**config.mk**
```make
export PLATFORM = asap7
export DESIGN_NAME = sw_select_reader
export DESIGN_NICKNAME = d
export VERILOG_FILES = /design/src/rtl/sw_select_reader.sv
export SDC_FILE = /design/constraint.sdc
export NUM_CORES = 1
export LEC_CHECK = 0
export ABC_AREA = 1
export BUFFER_PORTS_ARGS = -buffer_cell BUFx3_ASAP7_75t_R
export CORE_ASPECT_RATIO = 1.75
export CORE_UTILIZATION = 40
export CORNER = WC
export DETAILED_ROUTE_END_ITERATION = 6
export HOLD_SLACK_MARGIN = 6.0
export PLACE_DENSITY = 0.66
export SLEW_MARGIN = 20
export SYNTH_ARGS = -nofsm -noshare
export SYNTH_HDL_FRONTEND = slang
export SYNTH_SLANG_ARGS = --single-unit
export TNS_END_PERCENT = 20
```
**constraint.sdc**
```tcl
# times in ps, capacitances in fF
create_clock -name clk -period 420 [get_ports clk]
set_input_delay 21 -clock clk [delete_from_list [all_inputs] [get_ports clk]]
set_output_delay 21 -clock clk [all_outputs]
set_load 10 [all_outputs]
```
**src/rtl/sw_select_reader.sv**
```systemverilog
// Slide-switch / confirm-button front end: synchronises and debounces SW and KEY,
// decodes the stable switch pattern into value/error/none and issues confirm pulses.
module sw_select_reader #(
    parameter int DEBOUNCE_CYCLES = 500000
) (
    input  logic       clk,
    input  logic       rst_n,
    input  logic [9:0] SW,
    input  logic       KEY,
    output logic [7:0] value,
    output logic       error,
    output logic       none,
    output logic       sel_valid,
    output logic       sel_reject,
    output logic [7:0] sel_value
);

    localparam int CNT_W = $clog2(DEBOUNCE_CYCLES);
    localparam logic [CNT_W-1:0] CNT_MAX = CNT_W'(DEBOUNCE_CYCLES - 1);

    typedef enum logic {
        IDLE = 1'b0,
        HELD = 1'b1
    } state_t;

    // Two-flop synchronisers
    logic [9:0]       sw_s1_q, sw_s2_q;
    logic             key_s1_q, key_s2_q;

    // Switch debounce
    logic [9:0]       sw_cand_q, sw_cand_d;
    logic [CNT_W-1:0] sw_cnt_q, sw_cnt_d;
    logic [9:0]       sw_stable_q, sw_stable_d;

    // Key debounce
    logic             key_cand_q, key_cand_d;
    logic [CNT_W-1:0] key_cnt_q, key_cnt_d;
    logic             key_stable_q, key_stable_d;
    logic             key_prev_q, key_prev_d;

    // Decode registers
    logic [7:0]       value_q, value_d;
    logic             error_q, error_d;
    logic             none_q, none_d;

    // Confirm FSM
    state_t           state_q, state_d;
    logic             sel_valid_q, sel_valid_d;
    logic             sel_reject_q, sel_reject_d;
    logic [7:0]       sel_value_q, sel_value_d;
    logic             key_fall;

    always_comb begin
        sw_cand_d   = sw_cand_q;
        sw_cnt_d    = sw_cnt_q;
        sw_stable_d = sw_stable_q;
        // Any bit differing from the candidate restarts the whole window.
        if (sw_s2_q != sw_cand_q) begin
            sw_cand_d = sw_s2_q;
            sw_cnt_d  = '0;
        end else if (sw_cnt_q == CNT_MAX) begin
            sw_stable_d = sw_cand_q;
        end else begin
            sw_cnt_d = sw_cnt_q + 1'b1;
        end
    end

    always_comb begin
        key_cand_d   = key_cand_q;
        key_cnt_d    = key_cnt_q;
        key_stable_d = key_stable_q;
        key_prev_d   = key_stable_q;
        if (key_s2_q != key_cand_q) begin
            key_cand_d = key_s2_q;
            key_cnt_d  = '0;
        end else if (key_cnt_q == CNT_MAX) begin
            key_stable_d = key_cand_q;
        end else begin
            key_cnt_d = key_cnt_q + 1'b1;
        end
    end

    logic [3:0] pop;
    logic [2:0] idx;

    always_comb begin
        pop = 4'd0;
        idx = 3'd0;
        for (int i = 0; i < 8; i++) begin
            pop = pop + {3'b000, sw_stable_q[i]};
            if (sw_stable_q[i]) idx = 3'(i);
        end
        none_d  = (sw_stable_q == 10'd0);
        error_d = !none_d && ((sw_stable_q[9:8] != 2'b00) || (pop > 4'd1));
        value_d = (!none_d && !error_d) ? {5'b00000, idx} : 8'd0;
    end

    assign key_fall = key_prev_q && !key_stable_q;

    // Decisions use the already-registered decode, so a switch commit landing
    // on the same edge as a press is judged against the old selection.
    always_comb begin
        state_d      = state_q;
        sel_valid_d  = 1'b0;
        sel_reject_d = 1'b0;
        sel_value_d  = sel_value_q;
        case (state_q)
            IDLE: begin
                if (key_fall) begin
                    if (!error_q && !none_q) begin
                        sel_valid_d = 1'b1;
                        sel_value_d = value_q;
                    end else begin
                        sel_reject_d = 1'b1;
                    end
                    state_d = HELD;
                end
            end
            HELD: begin
                if (key_stable_q) state_d = IDLE;
            end
            default: state_d = IDLE;
        endcase
    end

    always_ff @(posedge clk or negedge rst_n) begin
        if (!rst_n) begin
            sw_s1_q      <= '0;
            sw_s2_q      <= '0;
            key_s1_q     <= 1'b1;
            key_s2_q     <= 1'b1;
            sw_cand_q    <= '0;
            sw_cnt_q     <= '0;
            sw_stable_q  <= '0;
            key_cand_q   <= 1'b1;
            key_cnt_q    <= '0;
            key_stable_q <= 1'b1;
            key_prev_q   <= 1'b1;
            value_q      <= 8'd0;
            error_q      <= 1'b0;
            none_q       <= 1'b1;
            state_q      <= IDLE;
            sel_valid_q  <= 1'b0;
            sel_reject_q <= 1'b0;
            sel_value_q  <= 8'd0;
        end else begin
            sw_s1_q      <= SW;
            sw_s2_q      <= sw_s1_q;
            key_s1_q     <= KEY;
            key_s2_q     <= key_s1_q;
            sw_cand_q    <= sw_cand_d;
            sw_cnt_q     <= sw_cnt_d;
            sw_stable_q  <= sw_stable_d;
            key_cand_q   <= key_cand_d;
            key_cnt_q    <= key_cnt_d;
            key_stable_q <= key_stable_d;
            key_prev_q   <= key_prev_d;
            value_q      <= value_d;
            error_q      <= error_d;
            none_q       <= none_d;
            state_q      <= state_d;
            sel_valid_q  <= sel_valid_d;
            sel_reject_q <= sel_reject_d;
            sel_value_q  <= sel_value_d;
        end
    end

    assign value      = value_q;
    assign error      = error_q;
    assign none       = none_q;
    assign sel_valid  = sel_valid_q;
    assign sel_reject = sel_reject_q;
    assign sel_value  = sel_value_q;

endmodule

```
==> results of run 1 <==
report_power, final:
group	switching (uW)	leakage (uW)	internal, uW
Combinational	20.5	0.523	13.6
Clock	81.7	0.0307	41.8
Sequential	3.13	0.194	136
Total	105	0.747	191
layer usage:
layer | global-route usage | part of all wire | vias up | wire length (um)
M7 | 0 | 0 | - | 0
M6 | 0 | 0 | 0 | 0
M5 | 0.0191 | 0.027 | 0 | 26
M4 | 0.0163 | 0.054 | 25 | 52
M3 | 0.138 | 0.59 | 122 | 571
M2 | 0.106 | 0.33 | 2148 | 314
M1 | - | - | 1556 | -
registers in the layout (all words and copies together) (netlist names), 3 cells and up:
signal       cells
sw_stable_q     10
sw_s1_q         10
sw_s2_q         10
value            3
key_cnt_q       19
sw_cnt_q        19
sel_value        3
sw_cand_q       10
synthesized netlist by cell type (4+ instances only):
cell,number
XNOR2x2,11
AO21x1,19
AOI21x1,9
OA21x2,9
OR3x1,10
AND2x2,13
NOR2x2,4
AND4x1,4
XOR2x2,7
INVx1,80
NOR2x1,30
NAND2x2,4
AOI211x1,5
AND3x1,28
OAI21x1,29
NAND2x1,28
NOR3x1,7
BUFx2,13
DFFASRHQNx1,94
area by class of cell:
type	instances	share of cell area
clock buffer	9	0.0114
clock inverter	7	0.0178
inverter	84	0.0467
multi-input combinational	226	0.301
sequential	94	0.444
tap	124	0.0451
tie	104	0.0567
timing repair buffer	79	0.0770
worst max-delay path by stage:
stage,from,to,cells past startpoint
6_report,sw_cand_q[7],sw_stable_q[5],7
5_1_grt,sw_cnt_q[0],sw_cnt_q[18],8
4_1_cts,key_cnt_q[0],key_prev_d,7
3_5_place_dp,key_cnt_q[0],key_prev_d,7
3_3_place_gp,key_cnt_q[0],key_prev_d,7
2_1_floorplan,sw_cand_q[7],sw_stable_q[7],7
per-stage QoR:
| step | total power, uW | cells |
|---|---|---|
| final | 297 | 727 |
| after global routing | 309 | 727 |
| after CTS | 299 | 726 |
| after detailed placement | 172 | 662 |
| after global placement | 171 | 662 |
| after floorplan | 165 | 524 |
worst register-to-register path, delay by kind of cell, from the launching register on:
family	cells	stage delay (ps)
DFF	1	106
and+or+nand+nor	3	90
buffers and inverters	1	67
xor gates and xnor gates	1	62
AOI/OAI and AO/OA	2	47
what timing repair did:
item	in CTS	in global routing
endpoints found under the setup margin	0	5
hold endpoints to repair	50	0
setup buffers	0	1
hold buffers	48	0
cell families after synthesis:
logic type	count (synthesis)	synth area share
AND/OR/NAND/NOR	136	0.203
buffers and inverters	100	0.0783
flip-flops	94	0.550
AO/OA/AOI/OAI	72	0.123
XOR/XNOR	18	0.0445
other	2	0.00135
==> run_results.csv, run 1 <==
group,metric,value,unit
worst_setup_path,r2r_start,"sw_cand_q[7]",
logic_synthesis,ys_seq_elements,94,
hold_path,whs_endpoint,"sw_s1_q[4]",
routing,vias,3851,
logic_synthesis,synth_top_area_share,0.550,
finish,utilization,0.501,
die,coreArea,160,um2
run,maxCapViolCount,0,
global_routing,grt_max_degree,40,
worst_setup_path,rrSetupSlack,17,ps
die,dieHeight,18.8,um
routing,antenna_left,0,
logic_synthesis,yosysUniqueCellTypes,32,
die,start_util,0.405,
timing,finalHoldViolations,0,
cts,htreeDepth,3,
timing,setup_viol,0,
finish,multi_input_area,24.2,um2
placement,place_hpwl,728,um
worst_setup_path,endpoint_kind,"register",
finish,diodes,0,
cts,cts_tree,"built",
cts,clock_sinks,94,
hold_path,worstHoldStart,"SW[4]",
timing,fin_ws,17.4,ps
finish,seq_area,35.6,um2
hold_path,min_path_cells,5,
timing,drv_slew,0,
global_routing,grt_pass1_vias,3948,
worst_setup_path,crit_top_cell,"OAI21x1",
logic_synthesis,synthTopCellsByArea,"DFFASRHQNx1 (55%), INVx1 (5.4%), OAI21x1 (5.2%), NOR2x1 (4.0%), AND3x1 (3.8%)",
timing,max_freq,2.48,GHz
worst_setup_path,crit_type,"reg2reg",
routing,routedWlPerCell,1.33,um
die,die_x,11.6,um
finish,final_cell_mix,"DFFASRHQNx1 (94), TIEHIx1 (94), INVx1 (80)",
global_routing,grt.overflow.total,0,
finish,areaGrowthSynthToFinish,23.7,%
worst_setup_path,cp_top_family,"flip-flops",
cts,clk_pin_slew,50,ps
logic_synthesis,synth_cells,422,
worst_setup_path,r2r_end,"sw_stable_q[5]",
hold_path,holdCritPathClass,"in2reg",
finish,nets,611,
timing,slew_headroom,0.550,
worst_setup_path,cp_cell_sequence,"XNOR2x2 > AND3x1 > AND2x4 > NAND2x2 > BUFx2 > OAI21x1 > OAI21x1",
die,die_area,219,um2
power_and_ir_drop,power_density,3710,nW/um2
worst_setup_path,critPathMaxFanout,10,
outcome,status,"complete, no violations",
timing,post-route-period-util,0.959,
global_routing,grt_pass1_wl,1.70,mm
routing,viasPerCell,5.30,
worst_setup_path,cp_slowest_cell,"DFFASRHQNx1",
timing,post-route-min-period,403,ps
finish,fillers,789,
global_routing,track_usage,0.0581,
placement,port_buffers,22,
finish,layout-drive-gt1-share,0.255,
timing,rsz0062_at_grt,"true",
logic_synthesis,yosys.area.top_type,"DFFASRHQNx1",
logic_synthesis,synth_ff_type,"DFFASRHQNx1",
placement,place_ws,16.5,ps
worst_setup_path,cp_num_buf_inv,1,
die,ios,33,
logic_synthesis,synth-async-reset-ratio,1.00,
placement,place.gp.congestion,0.504,
worst_setup_path,critPathRequiredTime,487,ps
die,rows,62,
logic_synthesis,synth_seq_area_share,0.550,
power_and_ir_drop,p_leak,0.747,uW
logic_synthesis,yosys_warnings,1,
worst_setup_path,slowest_delay,106,ps
finish,finalInstanceArea,80.2,um2
routing,drt_iter0_drc,43,
cts,cts_root_buf,"BUFx4",
routing,routed_wl,964,um
timing,worst_pin_slew,144,ps
routing,firstDrtPassIters,4,
cts,cts_made_buffers,9,
cts,cts_buffer_depth,2,
logic_synthesis,syn-cell-area,64.8,um2
cts,clock_latency,98,ps
worst_setup_path,cp.arrival,470,ps
logic_synthesis,synth_area_per_cell,0.154,um2
placement,placed_area,74.1,um2
power_and_ir_drop,vdd_drop_max,1.92,mV
timing,finalSetupTns,0,ps
timing,fin_worst_skew,9.37,ps
timing,hold_ws,17.8,ps
worst_setup_path,start_kind,"register",
worst_setup_path,reg2regPathDepth,7,
routing,drc,0,
No activity file was read; power rests on OpenSTA's default activity.
==> inputs of run 2 (changes only) <==
CORE_UTILIZATION = 60   (was 40)
PLACE_DENSITY = 0.88   (was 0.66)
==> run 2 against run 1 <==
  * Power is 0.94% higher
  * Critical path depth stayed put
  * Largest power group unchanged
  * Fmax is 2.1% lower
  * Highest routed layer unchanged
  * Utilization is 26 points higher
  * Combinational power is 4% higher
  * Sequential cell count stayed put
  * Global-route usage is 3.2 points higher
==> run_results.csv, run 2 (synthesis gave the netlist of run 1 again) <==
group,metric,value,unit
power_and_ir_drop,p_leak,0.754,uW
cts,cts_buffer_depth,2,
global_routing,grt_pass1_wl,1.82,mm
die,die_x,9.86,um
finish,finalInstanceArea,80.1,um2
finish,fillers,428,
timing,finalSetupTns,0,ps
die,rows,50,
timing,post-route-period-util,0.980,
routing,firstDrtPassIters,4,
finish,layout-drive-gt1-share,0.260,
timing,max_freq,2.43,GHz
timing,slew_headroom,0.651,
power_and_ir_drop,power_density,3750,nW/um2
global_routing,grt_max_degree,51,
die,coreArea,106,um2
worst_setup_path,cp_slowest_cell,"DFFASRHQNx1",
worst_setup_path,reg2regPathDepth,7,
placement,placed_area,73.7,um2
worst_setup_path,slowest_delay,108,ps
global_routing,grt.overflow.total,0,
worst_setup_path,cp.arrival,476,ps
global_routing,grt_pass1_vias,4044,
routing,drt_iter0_drc,59,
worst_setup_path,critPathRequiredTime,485,ps
routing,wl_m3,652,um
placement,port_buffers,22,
timing,setup_viol,0,
worst_setup_path,cp_cell_sequence,"XNOR2x2 > AND3x1 > AND2x4 > NAND2x2 > BUFx2 > OAI21x1 > OAI21x1",
worst_setup_path,worst-path-stages,7,
timing,post-route-min-period,411,ps
global_routing,gr-usage-m4,0.0208,
routing,wl_m2,308,um
timing,drv_slew,0,
timing,finalHoldViolations,0,
placement,place_hpwl,721,um
timing,rsz0062_at_grt,"true",
cts,clk_pin_slew,53,ps
worst_setup_path,endpoint_kind,"register",
timing,hold_ws,16.0,ps
cts,cts_tree,"built",
hold_path,min_path_cells,5,
die,dieHeight,15.8,um
routing,viasPerCell,5.86,
timing,fin_worst_skew,10.9,ps
routing,routed_wl,1.07,mm
finish,multi_input_area,24.2,um2
routing,vias,4145,
worst_setup_path,cp_top_family,"flip-flops",
finish,diodes,0,
outcome,status,"complete, no violations",
global_routing,grt.busiest_layer,"M3",
worst_setup_path,cp_num_buf_inv,1,
cts,clock_sinks,94,
global_routing,grt_util_m3,0.222,
global_routing,track_usage,0.0902,
die,start_util,0.613,
finish,seq_area,35.6,um2
routing,routedWlPerCell,1.51,um
finish,nets,615,
worst_setup_path,crit_type,"reg2reg",
routing,drc,0,
cts,cts_made_buffers,9,
cts,cts_root_buf,"BUFx4",
routing,antenna_left,0,
worst_setup_path,start_kind,"register",
die,die_area,155,um2
worst_setup_path,critPathMaxFanout,10,
hold_path,holdCritPathClass,"in2reg",
cts,htreeDepth,3,
finish,reg_top3,"key_cnt_q (19), sw_cnt_q (19)",
run,maxCapViolCount,0,
placement,place.gp.congestion,0.570,
cts,clock_latency,101,ps
global_routing,grt.m2_usage,0.157,
worst_setup_path,crit_top_cell,"OAI21x1",
finish,final_cell_mix,"DFFASRHQNx1 (94), TIEHIx1 (94), INVx1 (80)",
die,ios,33,
finish,areaGrowthSynthToFinish,23.6,%
routing,m4RoutedLength,73,um
timing,worst_pin_slew,112,ps
power_and_ir_drop,vdd_drop_max,1.62,mV
[run 2: cell count changes in the layout (fill, tap and decap cells not counted)]
cell,previous run,this run
CKINVDCx8,2,1
BUFx2,55,59
INVx6,0,1
BUFx3,22,21
BUFx6f,1,0
INVx5,2,0
BUFx8,0,1
CKINVDCx5p33,0,2
BUFx5,0,1
[run 2: through the flow]
stage	worst slack, ps	util	power, uW	cells
3_5_place_dp	17.2	0.698	172	642
6_report	8.55	0.758	300	707
5_1_grt	-1.27	0.758	308	707
4_1_cts	9.88	0.756	298	706
3_3_place_gp	27.3	0.698	171	642
2_1_floorplan	41.0	-	165	524
[run 2: area by class of cell]
class	instances	area share
Sequential cell	94	0.445
Multi-Input combinational cell	226	0.302
Timing Repair Buffer	83	0.0815
Tie cell	104	0.0568
Inverter	84	0.0468
Tap cell	100	0.0364
Clock inverter	7	0.0207
Clock buffer	9	0.0115
[run 2: power by group]
| part | leakage, uW | internal (uW) | switching (uW) |
|---|---|---|---|
| logic | 0.530 | 14.0 | 21.4 |
| registers | 0.194 | 136 | 3.31 |
| clock network | 0.0302 | 41.8 | 83.1 |
| total | 0.754 | 192 | 108 |
[run 2: timing repair]
item                       in CTS  in global routing
setup endpoints to repair       0                  5
hold buffers                   48                  0
setup buffers                   0                  1
hold endpoints to repair       61                  0
[run 2: worst min-delay path: stages]
cell	delay (ps)
BUFx2	23
BUFx2	26
BUFx2	26
BUFx3	25
BUFx2	27
[run 2: final timing paths]
check / slack [ps] / end / from
setup / recovery: 9 / sw_stable_q[9] / sw_cand_q[4]
hold / removal: 16 / sw_s1_q[0] / SW[0]
setup reg to reg: 9 / sw_stable_q[9] / sw_cand_q[4]
hold reg to reg: 61 / sw_s2_q[7] / sw_s1_q[7]
max in group asynchronous: 311 / key_s1_q / rst_n
min in group asynchronous: 25 / sw_s1_q[9] / rst_n
[run 2: layer usage]
layer,share of wire,vias up
M1,-,1564
M2,0.29,2337
M3,0.61,203
M4,0.068,41
M5,0.033,0
M6,0,0
M7,0,-
==> inputs of run 3 (changes only) <==
CORE_UTILIZATION = 30   (was 60)
PLACE_DENSITY = 0.54   (was 0.88)
==> run 3 against run 2 <==
  * Utilization decreased by 38 points
  * Wire length decreased by 3.2%
  * Sequential cell count unchanged
  * Design area decreased by 0.11%
  * Count of clock-buffer cells in the layout increased by 2
  * Clock power decreased by 6%
  * Die area increased by 81%
  * First-iteration DRC count increased by 29%
  * Clock skew decreased by 3.1 ps
  * Setup slack improved by 2.0 ps
  * Final cell count increased by 5.1%
  * Fmax increased by 0.49%
==> run_results.csv, run 3 (synthesis gave the netlist of run 1 again) <==
group,metric,value,unit
outcome,status,"complete, no violations",
placement,port_buffers,22,
worst_setup_path,cp_slowest_cell,"DFFASRHQNx1",
finish,diodes,0,
cts,clk_pin_slew,45,ps
global_routing,grt_max_degree,45,
routing,antenna_left,0,
finish,final_cell_mix,"DFFASRHQNx1 (94), TIEHIx1 (94), INVx1 (80)",
hold_path,holdCritPathClass,"in2reg",
die,die_x,13.1,um
routing,drt_iter0_drc,76,
worst_setup_path,cp_top_family,"simple AND/OR/NAND/NOR gates",
timing,setup_viol,0,
worst_setup_path,endpoint_kind,"register",
timing,worst_pin_slew,144,ps
global_routing,grt.overflow.total,0,
finish,utilization,0.377,
power_and_ir_drop,p_leak,0.745,uW
routing,drc,0,
cts,htreeDepth,3,
timing,post-route-period-util,0.975,
power_and_ir_drop,finalPower,291,uW
die,rows,71,
worst_setup_path,crit_type,"reg2reg",
timing,slew_headroom,0.549,
cts,clock_sinks,94,
worst_setup_path,rrSetupSlack,11,ps
routing,routed_wl,1.04,mm
finish,layout-drive-gt1-share,0.253,
placement,place.gp.congestion,0.499,
worst_setup_path,cp_cell_sequence,"NOR2x2 > NAND2x2 > NOR2x2 > NAND2x2 > NOR2x2 > NAND2x1 > NAND2x1 > AOI21x1",
global_routing,grt_pass1_vias,3880,
die,die_area,281,um2
routing,firstDrtPassIters,3,
cts,cts_tree,"built",
finish,reg_top3,"key_cnt_q (19), sw_cnt_q (19)",
timing,finalSetupTns,0,ps
die,ios,33,
power_and_ir_drop,vdd_drop_max,1.62,mV
routing,routedWlPerCell,1.39,um
worst_setup_path,critPathMaxFanout,5,
run,maxCapViolCount,0,
cts,cts_buffer_depth,2,
global_routing,grt_pass1_wl,1.79,mm
cts,clock_latency,98,ps
finish,fillers,1053,
die,coreArea,212,um2
timing,post-route-min-period,409,ps
worst_setup_path,cp.arrival,475,ps
timing,finalHoldViolations,0,
power_and_ir_drop,power_density,3640,nW/um2
die,dieHeight,21.4,um
die,start_util,0.306,
worst_setup_path,cp_num_buf_inv,0,
routing,viasPerCell,5.25,
cts,cts_made_buffers,9,
timing,max_freq,2.44,GHz
worst_setup_path,start_kind,"register",
worst_setup_path,crit_top_cell,"NOR2x2",
timing,fin_worst_skew,7.76,ps
placement,place_hpwl,770,um
finish,nets,609,
cts,cts_root_buf,"BUFx4",
timing,rsz0062_at_grt,"true",
worst_setup_path,slowest_delay,112,ps
routing,vias,3898,
worst_setup_path,critPathRequiredTime,486,ps
global_routing,track_usage,0.0485,
timing,drv_slew,0,
finish,areaGrowthSynthToFinish,23.4,%
[run 3: power by group]
part | switching, uW | internal, uW | total (uW)
clock network | 73.0 | 44.8 | 118
registers | 3.23 | 136 | 139
logic | 20.3 | 13.4 | 34.2
total | 96.6 | 194 | 291
[run 3: timing repair]
| action | CTS | global route |
|---|---|---|
| setup buffers | 0 | 1 |
| hold buffers | 48 | 0 |
| setup endpoints to repair | 0 | 6 |
| endpoints found under the hold margin | 55 | 0 |
[run 3: final timing paths]
| kind | startpoint | endpoint | cells after the start |
|---|---|---|---|
| max | sw_cnt_q[0] | sw_cnt_q[17] | 8 |
| min | KEY | key_s1_q | 5 |
| max reg2reg | sw_cnt_q[0] | sw_cnt_q[17] | 8 |
| min reg2reg | sw_s1_q[9] | sw_s2_q[9] | 1 |
| max in group asynchronous | rst_n | key_s2_q | 5 |
| min in group asynchronous | rst_n | sw_stable_q[0] | 5 |
[run 3: metal layers]
layer / wire length, um / GRT usage / vias to the layer above
M7: 0 / 0 / -
M6: 0 / 0 / 0
M5: 27 / 0.0177 / 0
M4: 41 / 0.0144 / 20
M3: 600 / 0.113 / 89
M2: 366 / 0.0889 / 2237
M1: - / - / 1552
[run 3: through the flow]
stage	hold WS, ps	setup WS, ps	instance area, um2	cells
2_1_floorplan	-21.8	41.0	69.3	524
3_3_place_gp	25.6	14.5	74.6	678
3_5_place_dp	25.7	9.08	74.6	678
4_1_cts	13.6	1.74	79.8	742
5_1_grt	9.68	-8.16	80.0	743
6_report	17.9	10.6	80.0	743
[run 3: worst reg2reg max path: cells and delay by family (launching register included)]
| kind | cells | stage delay (ps) |
|---|---|---|
| AOI/OAI and AO/OA | 1 | 23 |
| DFF | 1 | 112 |
| and+or+nand+nor | 7 | 245 |
[run 3: cell type report]
cell class,instances,area [um2],area share
inverter,84,3.75,0.0468
clock inverter,5,0.525,0.00656
tap,142,4.14,0.0517
multi-input combinational,226,24.2,0.302
sequential,94,35.6,0.445
timing repair buffer,77,6.11,0.0763
clock buffer,11,1.17,0.0146
tie,104,4.55,0.0568
